<file path="config.mk">
export PLATFORM = asap7
export DESIGN_NAME = spart_tx_flat
export DESIGN_NICKNAME = d
export VERILOG_FILES = /design/src/rtl/spart_tx_if.sv /design/src/rtl/spart_tx.sv /design/src/flat_wrapper.sv
export SDC_FILE = /design/constraint.sdc
export NUM_CORES = 1
export LEC_CHECK = 0
export BUFFER_PORTS_ARGS = -buffer_cell BUFx3_ASAP7_75t_R
export CAP_MARGIN = 30
export CORE_MARGIN = 1
export CORE_UTILIZATION = 50
export CORNER = TC
export DETAILED_ROUTE_END_ITERATION = 10
export PLACE_DENSITY = 0.71
export SLEW_MARGIN = 10
export SYNTH_ARGS = -nofsm -noshare
export SYNTH_HDL_FRONTEND = slang
export SYNTH_SLANG_ARGS = --single-unit
export TNS_END_PERCENT = 50
</file>
<file path="constraint.sdc">
# times in ps, capacitances in fF
create_clock -name clk -period 260 [get_ports clk]
set_clock_uncertainty 15 [all_clocks]
set_input_delay 26 -clock clk [delete_from_list [all_inputs] [get_ports clk]]
set_output_delay 26 -clock clk [all_outputs]
set_load 2 [all_outputs]
</file>
<file path="src/rtl/spart_tx_if.sv">
// -----------------------------------------------------------------------------
// spart_tx_if
//
// Purpose: groups the processor-side transmit handshake of the SPART transmitter
// into one bundle.
//
// Signals:
//   tx_wr    write strobe, one clk cycle (master -> slave)
//   tx_data  byte to send, valid while tx_wr is high (master -> slave)
//   tbr      transmit buffer ready, holding register empty (slave -> master)
//   tx_busy  a frame is being shifted out (slave -> master)
//
// Modports:
//   master  processor / bus decode side
//   slave   spart_tx
// -----------------------------------------------------------------------------
interface spart_tx_if;
    logic       tx_wr;
    logic [7:0] tx_data;
    logic       tbr;
    logic       tx_busy;

    modport master (
        output tx_wr,
        output tx_data,
        input  tbr,
        input  tx_busy
    );

    modport slave (
        input  tx_wr,
        input  tx_data,
        output tbr,
        output tx_busy
    );
endinterface

</file>
<file path="src/rtl/spart_tx.sv">
// -----------------------------------------------------------------------------
// spart_tx
//
// Purpose: transmit half of the SPART serial port. A one-entry holding register
// accepts bytes from the bus. A shifter sends them on txd as 8N1 frames:
// one start bit, eight data bits LSB first, one stop bit. One bit lasts
// OVS * (divisor + 1) clk cycles. When the next byte is already held at the
// end of a stop bit, the next start bit follows with no idle gap.
//
// Optional feature: define SPART_TX_PARITY_EN to insert an even-parity bit
// between the last data bit and the stop bit. Each frame is then 11 bits long.
//
// Parameters:
//   DIV_W  width of the baud divisor (default 16)
//   OVS    baud enables per bit (default 16; the bit counter is 4 bits wide)
//
// Ports:
//   clk      system clock
//   rst      asynchronous, active-high reset
//   bus      spart_tx_if.slave: tx_wr/tx_data in, tbr/tx_busy out
//   divisor  baud divisor; the baud enable fires every divisor+1 cycles
//   txd      registered serial output, idles high
// -----------------------------------------------------------------------------
module spart_tx #(
    parameter int DIV_W = 16,
    parameter int OVS   = 16
) (
    input  logic             clk,
    input  logic             rst,
    spart_tx_if.slave        bus,
    input  logic [DIV_W-1:0] divisor,
    output logic             txd
);

`ifdef SPART_TX_PARITY_EN
    typedef enum logic [2:0] {IDLE, START, DATA, PARITY, STOP} state_t;
`else
    typedef enum logic [1:0] {IDLE, START, DATA, STOP} state_t;
`endif

    localparam logic [3:0]       BIT_LAST = 4'(OVS - 1);
    localparam logic [DIV_W-1:0] BAUD_ONE = DIV_W'(1);

    state_t           state_q;
    logic [DIV_W-1:0] baud_cnt_q, baud_cnt_d;
    logic [3:0]       bit_cnt_q, bit_cnt_d;
    logic [2:0]       idx_q;
    logic [7:0]       shift_q;
    logic [7:0]       hold_q;
    logic             tbr_q;
    logic             busy_q;
    logic             txd_q;
`ifdef SPART_TX_PARITY_EN
    logic             parity_q;
`endif

    logic baud_en;
    logic bit_end;
    logic hold_full;
    logic wr_accept;
    logic start_frame;

    assign baud_en   = (baud_cnt_q == '0);
    assign bit_end   = baud_en && (bit_cnt_q == BIT_LAST);
    assign hold_full = ~tbr_q;
    // A write on the same edge as a holding-to-shifter transfer sees tbr_q==0
    // and is dropped.
    assign wr_accept = bus.tx_wr & tbr_q;
    // A frame starts from IDLE, or straight out of a finished stop bit.
    assign start_frame = hold_full &&
                         ((state_q == IDLE) || ((state_q == STOP) && bit_end));

    // Baud and bit counters. The baud counter is reloaded whenever a frame
    // starts, so the start bit is full length. divisor is sampled only at a
    // reload, so a change takes effect at the next reload.
    always_comb begin
        baud_cnt_d = baud_cnt_q - BAUD_ONE;
        if (start_frame || baud_en) begin
            baud_cnt_d = divisor;
        end

        bit_cnt_d = bit_cnt_q;
        if (start_frame || (state_q == IDLE) || bit_end) begin
            bit_cnt_d = '0;
        end else if (baud_en) begin
            bit_cnt_d = bit_cnt_q + 4'd1;
        end
    end

    always_ff @(posedge clk or posedge rst) begin
        if (rst) begin
            baud_cnt_q <= '0;
            bit_cnt_q  <= '0;
        end else begin
            baud_cnt_q <= baud_cnt_d;
            bit_cnt_q  <= bit_cnt_d;
        end
    end

    // Holding register capture.
    always_ff @(posedge clk or posedge rst) begin
        if (rst) begin
            hold_q <= '0;
        end else if (wr_accept) begin
            hold_q <= bus.tx_data;
        end
    end

    // Frame state machine. txd, tx_busy and tbr are registered here. Each
    // output takes the value of the state being entered.
    always_ff @(posedge clk or posedge rst) begin
        if (rst) begin
            state_q  <= IDLE;
            idx_q    <= '0;
            shift_q  <= '0;
            tbr_q    <= 1'b1;
            busy_q   <= 1'b0;
            txd_q    <= 1'b1;
`ifdef SPART_TX_PARITY_EN
            parity_q <= 1'b0;
`endif
        end else begin
            if (wr_accept) begin
                tbr_q <= 1'b0;
            end

            // Holding -> shifter transfer; shared by IDLE and the end of STOP.
            if (start_frame) begin
                shift_q  <= hold_q;
                tbr_q    <= 1'b1;
                state_q  <= START;
                busy_q   <= 1'b1;
                txd_q    <= 1'b0;
`ifdef SPART_TX_PARITY_EN
                parity_q <= ^hold_q;
`endif
            end else begin
                case (state_q)
                    IDLE: begin
                        txd_q  <= 1'b1;
                        busy_q <= 1'b0;
                    end
                    START: begin
                        if (bit_end) begin
                            state_q <= DATA;
                            idx_q   <= '0;
                            txd_q   <= shift_q[0];
                        end
                    end
                    DATA: begin
                        if (bit_end) begin
                            shift_q <= {1'b0, shift_q[7:1]};
                            idx_q   <= idx_q + 3'd1;
                            if (idx_q == 3'd7) begin
`ifdef SPART_TX_PARITY_EN
                                state_q <= PARITY;
                                txd_q   <= parity_q;
`else
                                state_q <= STOP;
                                txd_q   <= 1'b1;
`endif
                            end else begin
                                // The next data bit is the one about to shift into bit 0.
                                txd_q <= shift_q[1];
                            end
                        end
                    end
`ifdef SPART_TX_PARITY_EN
                    PARITY: begin
                        if (bit_end) begin
                            state_q <= STOP;
                            txd_q   <= 1'b1;
                        end
                    end
`endif
                    STOP: begin
                        // A full holding register is handled by start_frame above.
                        if (bit_end) begin
                            state_q <= IDLE;
                            busy_q  <= 1'b0;
                            txd_q   <= 1'b1;
                        end
                    end
                    default: begin
                        state_q <= IDLE;
                        busy_q  <= 1'b0;
                        txd_q   <= 1'b1;
                    end
                endcase
            end
        end
    end

    assign bus.tbr     = tbr_q;
    assign bus.tx_busy = busy_q;
    assign txd         = txd_q;

endmodule

</file>
<file path="src/flat_wrapper.sv">
// flat-port wrapper written by rule: the top's interface ports become plain ports
module spart_tx_flat 
#(
    parameter int DIV_W = 16,
    parameter int OVS   = 16
)
  (clk, rst, divisor, txd, bus_tx_wr, bus_tx_data, bus_tbr, bus_tx_busy);
  spart_tx_if bus_i ();
  input  logic clk;
  input  logic rst;
  input  logic [DIV_W-1:0] divisor;
  output logic txd;
  input wire logic [$bits(bus_i.tx_wr)-1:0] bus_tx_wr;
  input wire logic [$bits(bus_i.tx_data)-1:0] bus_tx_data;
  output wire logic [$bits(bus_i.tbr)-1:0] bus_tbr;
  output wire logic [$bits(bus_i.tx_busy)-1:0] bus_tx_busy;
  assign bus_i.tx_wr = bus_tx_wr;
  assign bus_i.tx_data = bus_tx_data;
  assign bus_tbr = bus_i.tbr;
  assign bus_tx_busy = bus_i.tx_busy;
  spart_tx #(.DIV_W(DIV_W), .OVS(OVS)) u_core (.clk(clk), .rst(rst), .bus(bus_i), .divisor(divisor), .txd(txd));
endmodule
</file>
# Word-level counts from Yosys, hierarchy flattened
# Cells that the tools add are included.
# word_totals
out_inout_bits,3
register_bits,44
# classes
add_sub_neg,3
eq_ne,11
muxes,26
n_reduce_logical,21
bitwise,3
# ops
op,count
$mux 8,3
$logic_not 16->1,1
$mux 16,1
$sub 16x1->16 const B,1
$ne 3x1->1 const B,4
$mux 2,5
$reduce_bool 2->1,5
$mux 1,9
$mux 4,2
$mux 3,2
$pmux 2 s3,1
$pmux 3 s2,1
$reduce_and 5->1,1
$add 4x1->4 const B,1
$eq 2x2->1 const B,2
$eq 4x4->1 const B,1
$logic_or 1x1->1,4
$ne 2x1->1 const B,2
$pmux 1 s4,1
$reduce_and 2->1,2
$reduce_and 4->1,1
$reduce_bool 4->1,1
$add 3x1->3 const B,1
$eq 3x3->1 const B,1
other kinds (8),11

# Depth between registers and ports, before layout
# Gate-level depths: netlist of run 1.
# logic_depth
ltp_word,8
depth_mapped,7
ltp_nobuf,5

# Worst setup path after synthesis of run 1
# Ideal clock, no wire load.
# synth_timing
path_type,flip-flop to flip-flop
from,register u_core.baud_cnt_q[0]
to,register u_core.shift_q[2]
setup_time_ps,27.5
arrival_ps,249.9
path_slack_ps,-32.4
stages_incl_launch_ff,7
required_ps,217.5
cell_sequence,DFFASRHQNx1 AND4x2 AND4x2 BUFx6f AOI21x1 OR3x1 OAI21x1
# synth_between
elab_chain_cells,7
# synth_rtl
element,line_no,rtl
from (decl),spart_tx.sv:45,"logic [DIV_W-1:0] baud_cnt_q, baud_cnt_d;"
from (signal assigned),spart_tx.sv:95,baud_cnt_q <= baud_cnt_d;
$logic_not 16->1 *,spart_tx.sv:63,assign baud_en = (baud_cnt_q == '0);
$logic_and 1x1->1 *,spart_tx.sv:64,assign bit_end = baud_en && (bit_cnt_q == BIT_LAST);
$logic_and 1x1->1,spart_tx.sv:71,((state_q == IDLE) || ((state_q == STOP) && bit_end));
$logic_or 1x1->1,spart_tx.sv:71,
$logic_and 1x1->1,spart_tx.sv:70,assign start_frame = hold_full &&
$reduce_bool 2->1 (no source line),--,
$reduce_and 2->1 (no source line),--,
to (signal assigned),spart_tx.sv:129,shift_q <= hold_q;
to (signal assigned),spart_tx.sv:152,"shift_q <= {1'b0, shift_q[7:1]};"
to (decl),spart_tx.sv:48,logic [7:0] shift_q;
# Every way passes the cells marked *; elsewhere a longest branch is shown, timed or not.
# A chain may end at the register's enable or synchronous reset.

# Worst setup path in the final report of run 1
# layout_timing
from,register u_core.baud_cnt_q[0]
to,register u_core.baud_cnt_q[14]
# layout_between
elab_chain_cells,7
# layout_rtl
element,line_no,rtl
branches (longest 6 deep; another with $sub 16x1->16),--,
$mux 16 *,spart_tx.sv:78,if (start_frame || baud_en) begin
named net u_core.baud_cnt_d[14],spart_tx.sv:45,
# Mark *: on every way through the listed nets, which the timed path passes.

==> impl_metrics.json, run 1 <==
{
  "drt-total-wl_um": 733,
  "worst_slack_ps": -28.4,
  "core_area_um2": 71.0,
  "die_x_um": 10.5,
  "setup_violations": 36,
  "maxCapViolations": 0,
  "initial_core_util": 0.510,
  "grt_pass1_wl_mm": 1.19,
  "max_freq_ghz": 3.47,
  "p_per_area_mw_per_mm2": 13700,
  "drive_gt1_frac": 0.514,
  "ys_ff_latch": 44,
  "pin_count": 30,
  "die_area_um2": 110,
  "clk_latency_ps": 56,
  "r2r_end": "u_core.baud_cnt_q[14]$_DFF_PP0_",
  "io_buffers": 29,
  "cts.sinks": 44,
  "timing.final.crit_share": 1.11,
  "regToRegStartpoint": "u_core.baud_cnt_q[0]$_DFF_PP0_",
  "worstHoldEndpoint": "u_core.baud_cnt_q[1]$_DFF_PP0_",
  "track_usage": 0.0813,
  "cts_root_buf": "BUFx2",
  "ys_seq_area_frac": 0.461,
  "whs_ps": 1.37,
  "die_h_um": 10.5,
  "dp_hpwl_um": 495,
  "gp_congestion": 0.531,
  "rr_worst_depth": 6,
  "leakage_nw": 42.6,
  "hold_class": "in -> reg",
  "cts_tree": "built",
  "synth_ff_type": "DFFASRHQNx1",
  "critical_path_required_ps": 305,
  "grt_max_degree": 25,
  "cp_data_arrival_time_ps": 334,
  "path_clk_slew_ps": 43,
  "rsz0062_at_grt": "true",
  "max-slew-margin-rel": 0.651,
  "yosys_warnings": 1,
  "area_delta_synth_final_pct": 45.2,
  "yosys.area.top_type": "DFFASRHQNx1",
  "cts-buffers-inserted": 5,
  "final_common_cell": "BUFx3",
  "ctsLongestPathBuffers": 2,
  "std_cell_rows": 31,
  "fin_nets": 456,
  "synth_cells": 241,
  "status": "finished with violations",
  "antennaDiodeCount": 0,
  "dp_slack_ps": -30.2,
  "worstHoldStart": "divisor[1]",
  "rrSetupSlack_ps": -28,
  "synth_area_leaders": "DFFASRHQNx1 46%, AO21x1 6.0%, OA21x2 5.1%",
  "failed_checks": "setup timing",
  "worst_pin_slew_ps": 112,
  "final_cell_mix": "77 x BUFx3, 71 x BUFx2, 44 x DFFASRHQNx1, 44 x TIEHIx1, 25 x AO21x1",
  "drc": 0,
  "num_vias": 2934,
  "crit_type": "reg -> reg",
  "syn_avg_cell_area_um2": 0.150,
  "crit_path_end_kind": "flip-flop",
  "dr.first_iter.drc_count": 40,
  "post_drt_via_cell_ratio": 5.96,
  "path_max_fanout": 8,
  "avgRoutedWirePerCell_um": 1.49,
  "async_reset_ff_frac": 1.00,
  "finalHoldViolCount": 0,
  "synth_top_area_share": 0.461,
  "peakVddDrop_mv": 5.24,
  "postRouteAntennaNets": 0,
  "worstSetupStartpointType": "flip-flop",
  "overflow": 0,
  "whs_path_depth": 4,
  "first_pass_iters": 4,
  "htreeDepth": 2,
  "period_needed_ps": 288,
  "syn_area_um2": 36.2,
  "report.final.slew_viol_count": 0,
  "grt_pass1_vias": 2791,
  "yosysUniqueCellTypes": 36
}
## synthesized netlist by cell type (all sizes together) (2+ instances only)
cell type	instances
DFFASRHQN	44
AO21	28
INV	22
OA21	18
AOI21	15
AND3	14
AND2	12
NOR2	11
BUF	10
XNOR2	10
AND4	9
OR3	9
NAND2	8
OAI21	8
AND5	5
AOI211	3
OR2	3
AO32	2
NOR3	2
## kinds of logic after synthesis
| family | Yosys count | share of synthesized area |
|---|---|---|
| AOI/OAI and AO/OA | 78 | 0.231 |
| xor gates and xnor gates | 11 | 0.0487 |
| buffers and inverters | 32 | 0.0552 |
| DFF | 44 | 0.461 |
| other | 1 | 0.00121 |
| and+or+nand+nor | 75 | 0.204 |
## critical path, cell delays in order, from the launching register on
cell and delay [ps]:
DFFASRHQNx1 68, BUFx3 25, AND5x2 45, AND4x2 49
AND3x4 31, XNOR2x2 35, AO21x2 23
## cell type report
type / instances / area (µm²)
clock buffer: 7 / 0.612
clock inverter: 1 / 0.0875
fill: 353 / 18.4
inverter: 22 / 1.04
multi-input combinational: 164 / 18.1
sequential: 44 / 16.7
tap: 62 / 1.81
tie: 44 / 1.92
timing repair buffer: 148 / 12.3
## per-stage QoR
step | setup TNS (ps) | util | instance area, µm² | power, mW | instances
6_report | -640 | 0.741 | 52.6 | 0.718 | 492
4_1_cts | -590 | 0.727 | 51.6 | 0.707 | 482
3_3_place_gp | -530 | 0.643 | 45.6 | 0.567 | 408
5_1_grt | -842 | 0.741 | 52.6 | 0.739 | 492
3_5_place_dp | -636 | 0.643 | 45.6 | 0.571 | 408
2_1_floorplan | -645 | - | 38.3 | 0.496 | 284
## repair_timing
| action | in CTS | in global routing |
|---|---|---|
| cloned | 1 | 0 |
| setup buffers | 8 | 2 |
| endpoints found under the hold margin | 48 | 8 |
| resized for setup | 5 | 2 |
| endpoints found under the setup margin | 36 | 36 |
| hold buffers | 57 | 8 |
| pin swaps | 12 | 16 |
## metal layers
| layer | global-route usage | wire, µm |
|---|---|---|
| M2 | 0.181 | 279 |
| M3 | 0.170 | 376 |
| M4 | 0.0235 | 55 |
| M5 | 0.0207 | 21 |
| M6 | 0 | 0 |
| M7 | 0 | 0 |
## flip-flops by register name (all words and copies together) (netlist names)
register	cells
u_core.bit_cnt_q	4
u_core.hold_q	8
u_core.bus.tx_busy	1
u_core.shift_q	8
u_core.state_q	2
u_core.bus.tbr	1
u_core.idx_q	3
u_core.txd	1
u_core.baud_cnt_q	16
## power by group
group	total, mW	internal (mW)	switching, mW
Sequential	0.277	0.239	0.0388
Combinational	0.337	0.209	0.127
Clock	0.104	0.0382	0.0662
Total	0.718	0.486	0.232
## worst max-delay path by stage
stage | cells past startpoint | startpoint | endpoint
CTS | 6 | u_core.baud_cnt_q[0]$_DFF_PP0_ | u_core.baud_cnt_q[14]$_DFF_PP0_
global placement | 6 | u_core.baud_cnt_q[0]$_DFF_PP0_ | u_core.shift_q[1]$_DFFE_PP0P_
detailed placement | 6 | u_core.baud_cnt_q[0]$_DFF_PP0_ | u_core.shift_q[5]$_DFFE_PP0P_
global route | 6 | u_core.baud_cnt_q[0]$_DFF_PP0_ | u_core.baud_cnt_q[14]$_DFF_PP0_
floorplan | 5 | u_core.baud_cnt_q[0]$_DFF_PP0_ | u_core.baud_cnt_q[14]$_DFF_PP0_
finish | 6 | u_core.baud_cnt_q[0]$_DFF_PP0_ | u_core.baud_cnt_q[14]$_DFF_PP0_
Power figures use the tool's default switching activity.
==> run 2, diff against run 1 <==
--- a/config.mk
+++ b/config.mk
@@ -7,11 +7,12 @@
 export LEC_CHECK = 0
 export BUFFER_PORTS_ARGS = -buffer_cell BUFx3_ASAP7_75t_R
 export CAP_MARGIN = 30
-export CORE_MARGIN = 1
 export CORE_UTILIZATION = 50
 export CORNER = TC
+export CTS_CLUSTER_SIZE = 8
 export DETAILED_ROUTE_END_ITERATION = 10
 export PLACE_DENSITY = 0.71
+export RECOVER_POWER = 100
 export SLEW_MARGIN = 10
 export SYNTH_ARGS = -nofsm -noshare
 export SYNTH_HDL_FRONTEND = slang
==> run 2 against run 1 <==
Compared with the run above:
- the flow still finishes with violations (setup timing)
- via count did not move
- largest power group unchanged
- critical path depth unchanged
- clock power barely moved
- first-iteration DRC count unchanged
- count of clock-buffer cells in the layout did not move
- design area down 0.25%
- register-to-register slack is essentially flat
- global-route usage unchanged
- sequential power barely moved
- final cell count did not move
- setup slack unchanged
- largest cell class unchanged
- total power decreased by 0.16%
==> impl_metrics.json, run 2 (synthesis results as in run 1) <==
{
  "antennaDiodeCount": 0,
  "gp_congestion": 0.531,
  "rr_worst_depth": 6,
  "grt_max_degree": 25,
  "cts.sinks": 44,
  "rrSetupSlack_ps": -28,
  "max_freq_ghz": 3.47,
  "grt_pass1_wl_mm": 1.19,
  "core_area_um2": 71.0,
  "io_buffers": 29,
  "report.final.slew_viol_count": 0,
  "die_area_um2": 110,
  "path_cells": "BUFx3, AND5x2, AND4x2, AND3x4, XNOR2x2, AO21x2",
  "cts_tree": "built",
  "grt_pass1_vias": 2791,
  "std_cell_rows": 31,
  "maxCapViolations": 0,
  "setup_violations": 36,
  "peakVddDrop_mv": 5.24,
  "max-slew-margin-rel": 0.371,
  "largest-register": "u_core.baud_cnt_q",
  "largest_register_ffs": 16,
  "worstHoldStart": "divisor[1]",
  "fin_nets": 456,
  "p_per_area_mw_per_mm2": 13700,
  "top_regs": "u_core.baud_cnt_q: 16 flops, u_core.hold_q: 8 flops, u_core.shift_q: 8 flops",
  "num_vias": 2934,
  "final_cells": 492,
  "crit_family": "simple AND/OR/NAND/NOR gates",
  "track_usage": 0.0813,
  "crit_path_end_kind": "flip-flop",
  "period_needed_ps": 288,
  "area_delta_synth_final_pct": 44.8,
  "final_cell_mix": "75 x BUFx2, 74 x BUFx3, 44 x DFFASRHQNx1, 44 x TIEHIx1, 25 x AO21x1",
  "clk_latency_ps": 56,
  "overflow": 0,
  "initial_core_util": 0.510,
  "postRouteAntennaNets": 0,
  "cp_num_buf_inv": 1,
  "drive_gt1_frac": 0.512,
  "path_clk_slew_ps": 43,
  "worstHoldEndpoint": "u_core.baud_cnt_q[1]$_DFF_PP0_",
  "regToRegStartpoint": "u_core.baud_cnt_q[0]$_DFF_PP0_",
  "path_max_fanout": 8,
  "r2r_end": "u_core.baud_cnt_q[14]$_DFF_PP0_",
  "drc": 0,
  "pin_count": 30,
  "critical_path_required_ps": 305,
  "crit_type": "reg -> reg",
  "cp_slowest_cell": "DFFASRHQNx1",
  "post_drt_via_cell_ratio": 5.96,
  "cp_data_arrival_time_ps": 334,
  "dp.cells": 408,
  "cts_root_buf": "BUFx2",
  "hold_class": "in -> reg",
  "avgRoutedWirePerCell_um": 1.49,
  "cts-buffers-inserted": 5,
  "wl_m2_um": 279,
  "worstSetupStartpointType": "flip-flop",
  "wl_m4_um": 55,
  "first_pass_iters": 4,
  "die_h_um": 10.5,
  "rsz0062_at_grt": "true",
  "dr.first_iter.drc_count": 40,
  "worst_pin_slew_ps": 201,
  "failed_checks": "setup timing",
  "p_total_mw": 0.717,
  "status": "finished with violations",
  "leakage_nw": 42.4,
  "dp_hpwl_um": 495,
  "slowest_delay_ps": 68,
  "final_common_cell": "BUFx2",
  "htreeDepth": 2,
  "worst_slack_ps": -28.4,
  "whs_path_depth": 4,
  "drt-total-wl_um": 733,
  "timing.final.crit_share": 1.11,
  "ctsLongestPathBuffers": 2,
  "die_x_um": 10.5,
  "wl_m3_um": 376,
  "finalHoldViolCount": 0
}
run 2: changes by cell type in the layout (fill, tap and decap cells not counted):
cell | previous run | this run
BUFx2 | 71 | 75
INVx1 | 19 | 20
BUFx3 | 77 | 74
INVx2 | 2 | 1
BUFx6f | 6 | 5
run 2: timing repair:
item / 4_1_cts / 5_1_grt
gates cloned: 1 / 0
pin swaps: 12 / 16
setup buffers: 8 / 2
resized for setup: 5 / 2
setup endpoints to repair: 36 / 36
hold buffers: 57 / 8
hold endpoints to repair: 48 / 8
run 2: worst max-delay path by stage:
stage / start / end / slack [ps] / cells past startpoint
floorplan: u_core.baud_cnt_q[0]$_DFF_PP0_ / u_core.baud_cnt_q[14]$_DFF_PP0_ / -29 / 5
detailed placement: u_core.baud_cnt_q[0]$_DFF_PP0_ / u_core.shift_q[5]$_DFFE_PP0P_ / -30 / 6
finish: u_core.baud_cnt_q[0]$_DFF_PP0_ / u_core.baud_cnt_q[14]$_DFF_PP0_ / -28 / 6
global placement: u_core.baud_cnt_q[0]$_DFF_PP0_ / u_core.shift_q[1]$_DFFE_PP0P_ / -26 / 6
global route: u_core.baud_cnt_q[0]$_DFF_PP0_ / u_core.baud_cnt_q[14]$_DFF_PP0_ / -33 / 6
CTS: u_core.baud_cnt_q[0]$_DFF_PP0_ / u_core.baud_cnt_q[14]$_DFF_PP0_ / -26 / 6
run 2: final cells by class:
type / count / area (µm²)
Tap cell: 62 / 1.81
Fill cell: 356 / 18.5
Inverter: 22 / 1.02
Timing Repair Buffer: 148 / 12.2
Tie cell: 44 / 1.92
Clock inverter: 1 / 0.0875
Sequential cell: 44 / 16.7
Multi-Input combinational cell: 164 / 18.1
Clock buffer: 7 / 0.612
run 2: routing by layer:
metal,vias to the layer above,GRT usage,share of wire
M1,1175,-,-
M2,1600,0.181,0.38
M3,133,0.170,0.51
M4,26,0.0235,0.075
M5,0,0.0207,0.030
M6,0,0,0
M7,-,0,0
run 2: report_power, final:
group	total, mW	leakage (nW)	switching [mW]	internal (mW)
clock network	0.104	0.750	0.0662	0.0382
registers	0.277	7.50	0.0388	0.239
logic	0.335	34.1	0.127	0.208
total	0.717	42.4	0.232	0.485
run 2: stage by stage:
stage	area (µm²)	setup WS, ps	utilization	hold slack, ps	setup TNS (ps)
after global placement	45.6	-26.0	0.643	27.2	-530
after detailed placement	45.6	-30.2	0.643	28.5	-636
after global routing	52.4	-33.3	0.739	0.142	-842
after floorplan	38.3	-28.7	-	7.77	-645
final	52.4	-28.4	0.739	1.37	-640
after CTS	51.6	-26.3	0.727	0.0722	-590
run 2: worst register-to-register path, stage delays in order (launching register included):
cell and delay [ps]:
DFFASRHQNx1 68, BUFx3 25, AND5x2 45, AND4x2 50
AND3x4 31, XNOR2x2 35, AO21x2 23
==> run 3, diff against run 2 <==
--- a/config.mk
+++ b/config.mk
@@ -11,7 +11,7 @@
 export CORNER = TC
 export CTS_CLUSTER_SIZE = 8
 export DETAILED_ROUTE_END_ITERATION = 10
-export PLACE_DENSITY = 0.71
+export PLACE_DENSITY = 0.74
 export RECOVER_POWER = 100
 export SLEW_MARGIN = 10
 export SYNTH_ARGS = -nofsm -noshare
==> run 3 against run 2 <==
Compared with the run above:
- the run still ends with setup timing unresolved
- die area stayed put
- global-route usage up 0.43 points
- first-iteration DRC count is 78% higher
- design area grew 1.1%
- sequential share of layout area shrank 0.35 points
- register-to-register slack hardly changed
- non-clock buffer count up 9
- utilization up 0.82 points
- setup slack lost 0.96 ps
- combinational power fell by 6.3%
- critical path depth stayed put
==> impl_metrics.json, run 3 (synthesis results as in run 1) <==
{
  "finalHoldViolCount": 0,
  "max-slew-margin-rel": 0.570,
  "grt_pass1_wl_mm": 1.25,
  "avgRoutedWirePerCell_um": 1.49,
  "drc": 0,
  "critical_path_required_ps": 281,
  "final_common_cell": "BUFx2",
  "r2r_end": "u_core.shift_q[1]$_DFFE_PP0P_",
  "hold_class": "in -> reg",
  "placed_area_um2": 46.4,
  "largest-register": "u_core.baud_cnt_q",
  "status": "finished with violations",
  "gp_congestion": 0.571,
  "dr.first_iter.drc_count": 71,
  "top_regs": "u_core.baud_cnt_q: 16 flops, u_core.hold_q: 8 flops, u_core.shift_q: 8 flops",
  "dr.max_layer_used": "M5",
  "leakage_nw": 43.8,
  "cts_root_buf": "BUFx2",
  "fin_util": 0.747,
  "io_buffers": 29,
  "worst_slack_ps": -29.4,
  "worstHoldStart": "divisor[1]",
  "antennaDiodeCount": 0,
  "cp_data_arrival_time_ps": 310,
  "setup_violations": 36,
  "pin_count": 30,
  "cts-buffers-inserted": 5,
  "overflow": 0,
  "whs_ps": 2.31,
  "fin_nets": 465,
  "cts.sinks": 44,
  "postRouteAntennaNets": 0,
  "die_x_um": 10.5,
  "post_drt_via_cell_ratio": 6.05,
  "initial_core_util": 0.510,
  "p_total_mw": 0.699,
  "wl_m4_um": 60,
  "cts_tree": "built",
  "num_vias": 3030,
  "first_pass_iters": 4,
  "wl_m2_um": 269,
  "rr_worst_depth": 6,
  "whs_path_depth": 4,
  "clk_latency_ps": 56,
  "rsz0062_at_grt": "true",
  "dp_hpwl_um": 520,
  "htreeDepth": 2,
  "crit_type": "reg -> reg",
  "period_needed_ps": 289,
  "rrSetupSlack_ps": -29,
  "dp.cells": 416,
  "p_per_area_mw_per_mm2": 13200,
  "final_cell_mix": "87 x BUFx2, 65 x BUFx3, 44 x DFFASRHQNx1, 44 x TIEHIx1, 25 x AO21x1",
  "die_area_um2": 110,
  "drt-total-wl_um": 748,
  "std_cell_rows": 31,
  "drive_gt1_frac": 0.515,
  "path_clk_slew_ps": 40,
  "worstSetupStartpointType": "flip-flop",
  "die_h_um": 10.5,
  "report.final.slew_viol_count": 0,
  "wl_m3_um": 400,
  "grt_pass1_vias": 2883,
  "maxCapViolations": 0,
  "grt_max_degree": 17,
  "timing.final.crit_share": 1.11,
  "core_area_um2": 71.0,
  "ctsLongestPathBuffers": 2,
  "failed_checks": "setup timing",
  "dp_slack_ps": -31.0,
  "area_delta_synth_final_pct": 46.4,
  "tns_ps": -736,
  "track_usage": 0.0856,
  "n_fill_cell": 354,
  "path_max_fanout": 7,
  "largest_register_ffs": 16,
  "final_area_um2": 53.0,
  "final_cells": 501,
  "max_freq_ghz": 3.46,
  "worstHoldEndpoint": "u_core.baud_cnt_q[1]$_DFF_PP0_",
  "worst_pin_slew_ps": 138,
  "peakVddDrop_mv": 4.82,
  "crit_path_end_kind": "flip-flop",
  "regToRegStartpoint": "u_core.baud_cnt_q[0]$_DFF_PP0_"
}
run 3: per-layer routing:
layer,vias up,global-route usage
M1,1193,-
M2,1663,0.180
M3,152,0.188
M4,22,0.0253
M5,0,0.0214
M6,0,0
M7,-,0
run 3: timing repair:
action                     4_1_cts  5_1_grt
setup buffers                    4        1
gates cloned                     0        0
gates resized for setup          6        1
pin swaps                       10       11
hold buffers                    54       18
setup endpoints to repair       36       36
hold endpoints to repair        34       18
run 3: layout make-up:
cell class	count	area, µm²	share of cell area
multi-input cells	164	17.7	0.334
flip-flops and latches	44	16.7	0.315
repair buffers	157	13.2	0.248
tie cells	44	1.92	0.0363
well taps	62	1.81	0.0341
inverters	22	1.01	0.0190
clock buffers	7	0.642	0.0121
clock inverters	1	0.0729	0.00137
run 3: how the worst max path moves through the flow:
| stage | cells past startpoint | slack, ps | startpoint | to |
|---|---|---|---|---|
| after floorplan | 5 | -29 | u_core.baud_cnt_q[0]$_DFF_PP0_ | u_core.baud_cnt_q[14]$_DFF_PP0_ |
| after global placement | 6 | -29 | u_core.baud_cnt_q[0]$_DFF_PP0_ | u_core.shift_q[1]$_DFFE_PP0P_ |
| after detailed placement | 6 | -31 | u_core.baud_cnt_q[0]$_DFF_PP0_ | u_core.shift_q[2]$_DFFE_PP0P_ |
| after CTS | 6 | -29 | u_core.baud_cnt_q[0]$_DFF_PP0_ | u_core.shift_q[0]$_DFFE_PP0P_ |
| after global routing | 6 | -34 | u_core.baud_cnt_q[0]$_DFF_PP0_ | u_core.shift_q[1]$_DFFE_PP0P_ |
| final | 6 | -29 | u_core.baud_cnt_q[0]$_DFF_PP0_ | u_core.shift_q[1]$_DFFE_PP0P_ |
run 3: worst max-delay path, cell delays in order, from the launching register on:
cell         delay [ps]
DFFASRHQNx1          76
AND4x2               45
AND4x2               50
BUFx6f               29
AOI21x1              11
OR3x1                33
OAI21x1               9
run 3: power by group:
part	total [mW]	internal [mW]	switching [mW]
clock network	0.106	0.0411	0.0650
logic	0.314	0.195	0.119
registers	0.279	0.239	0.0401
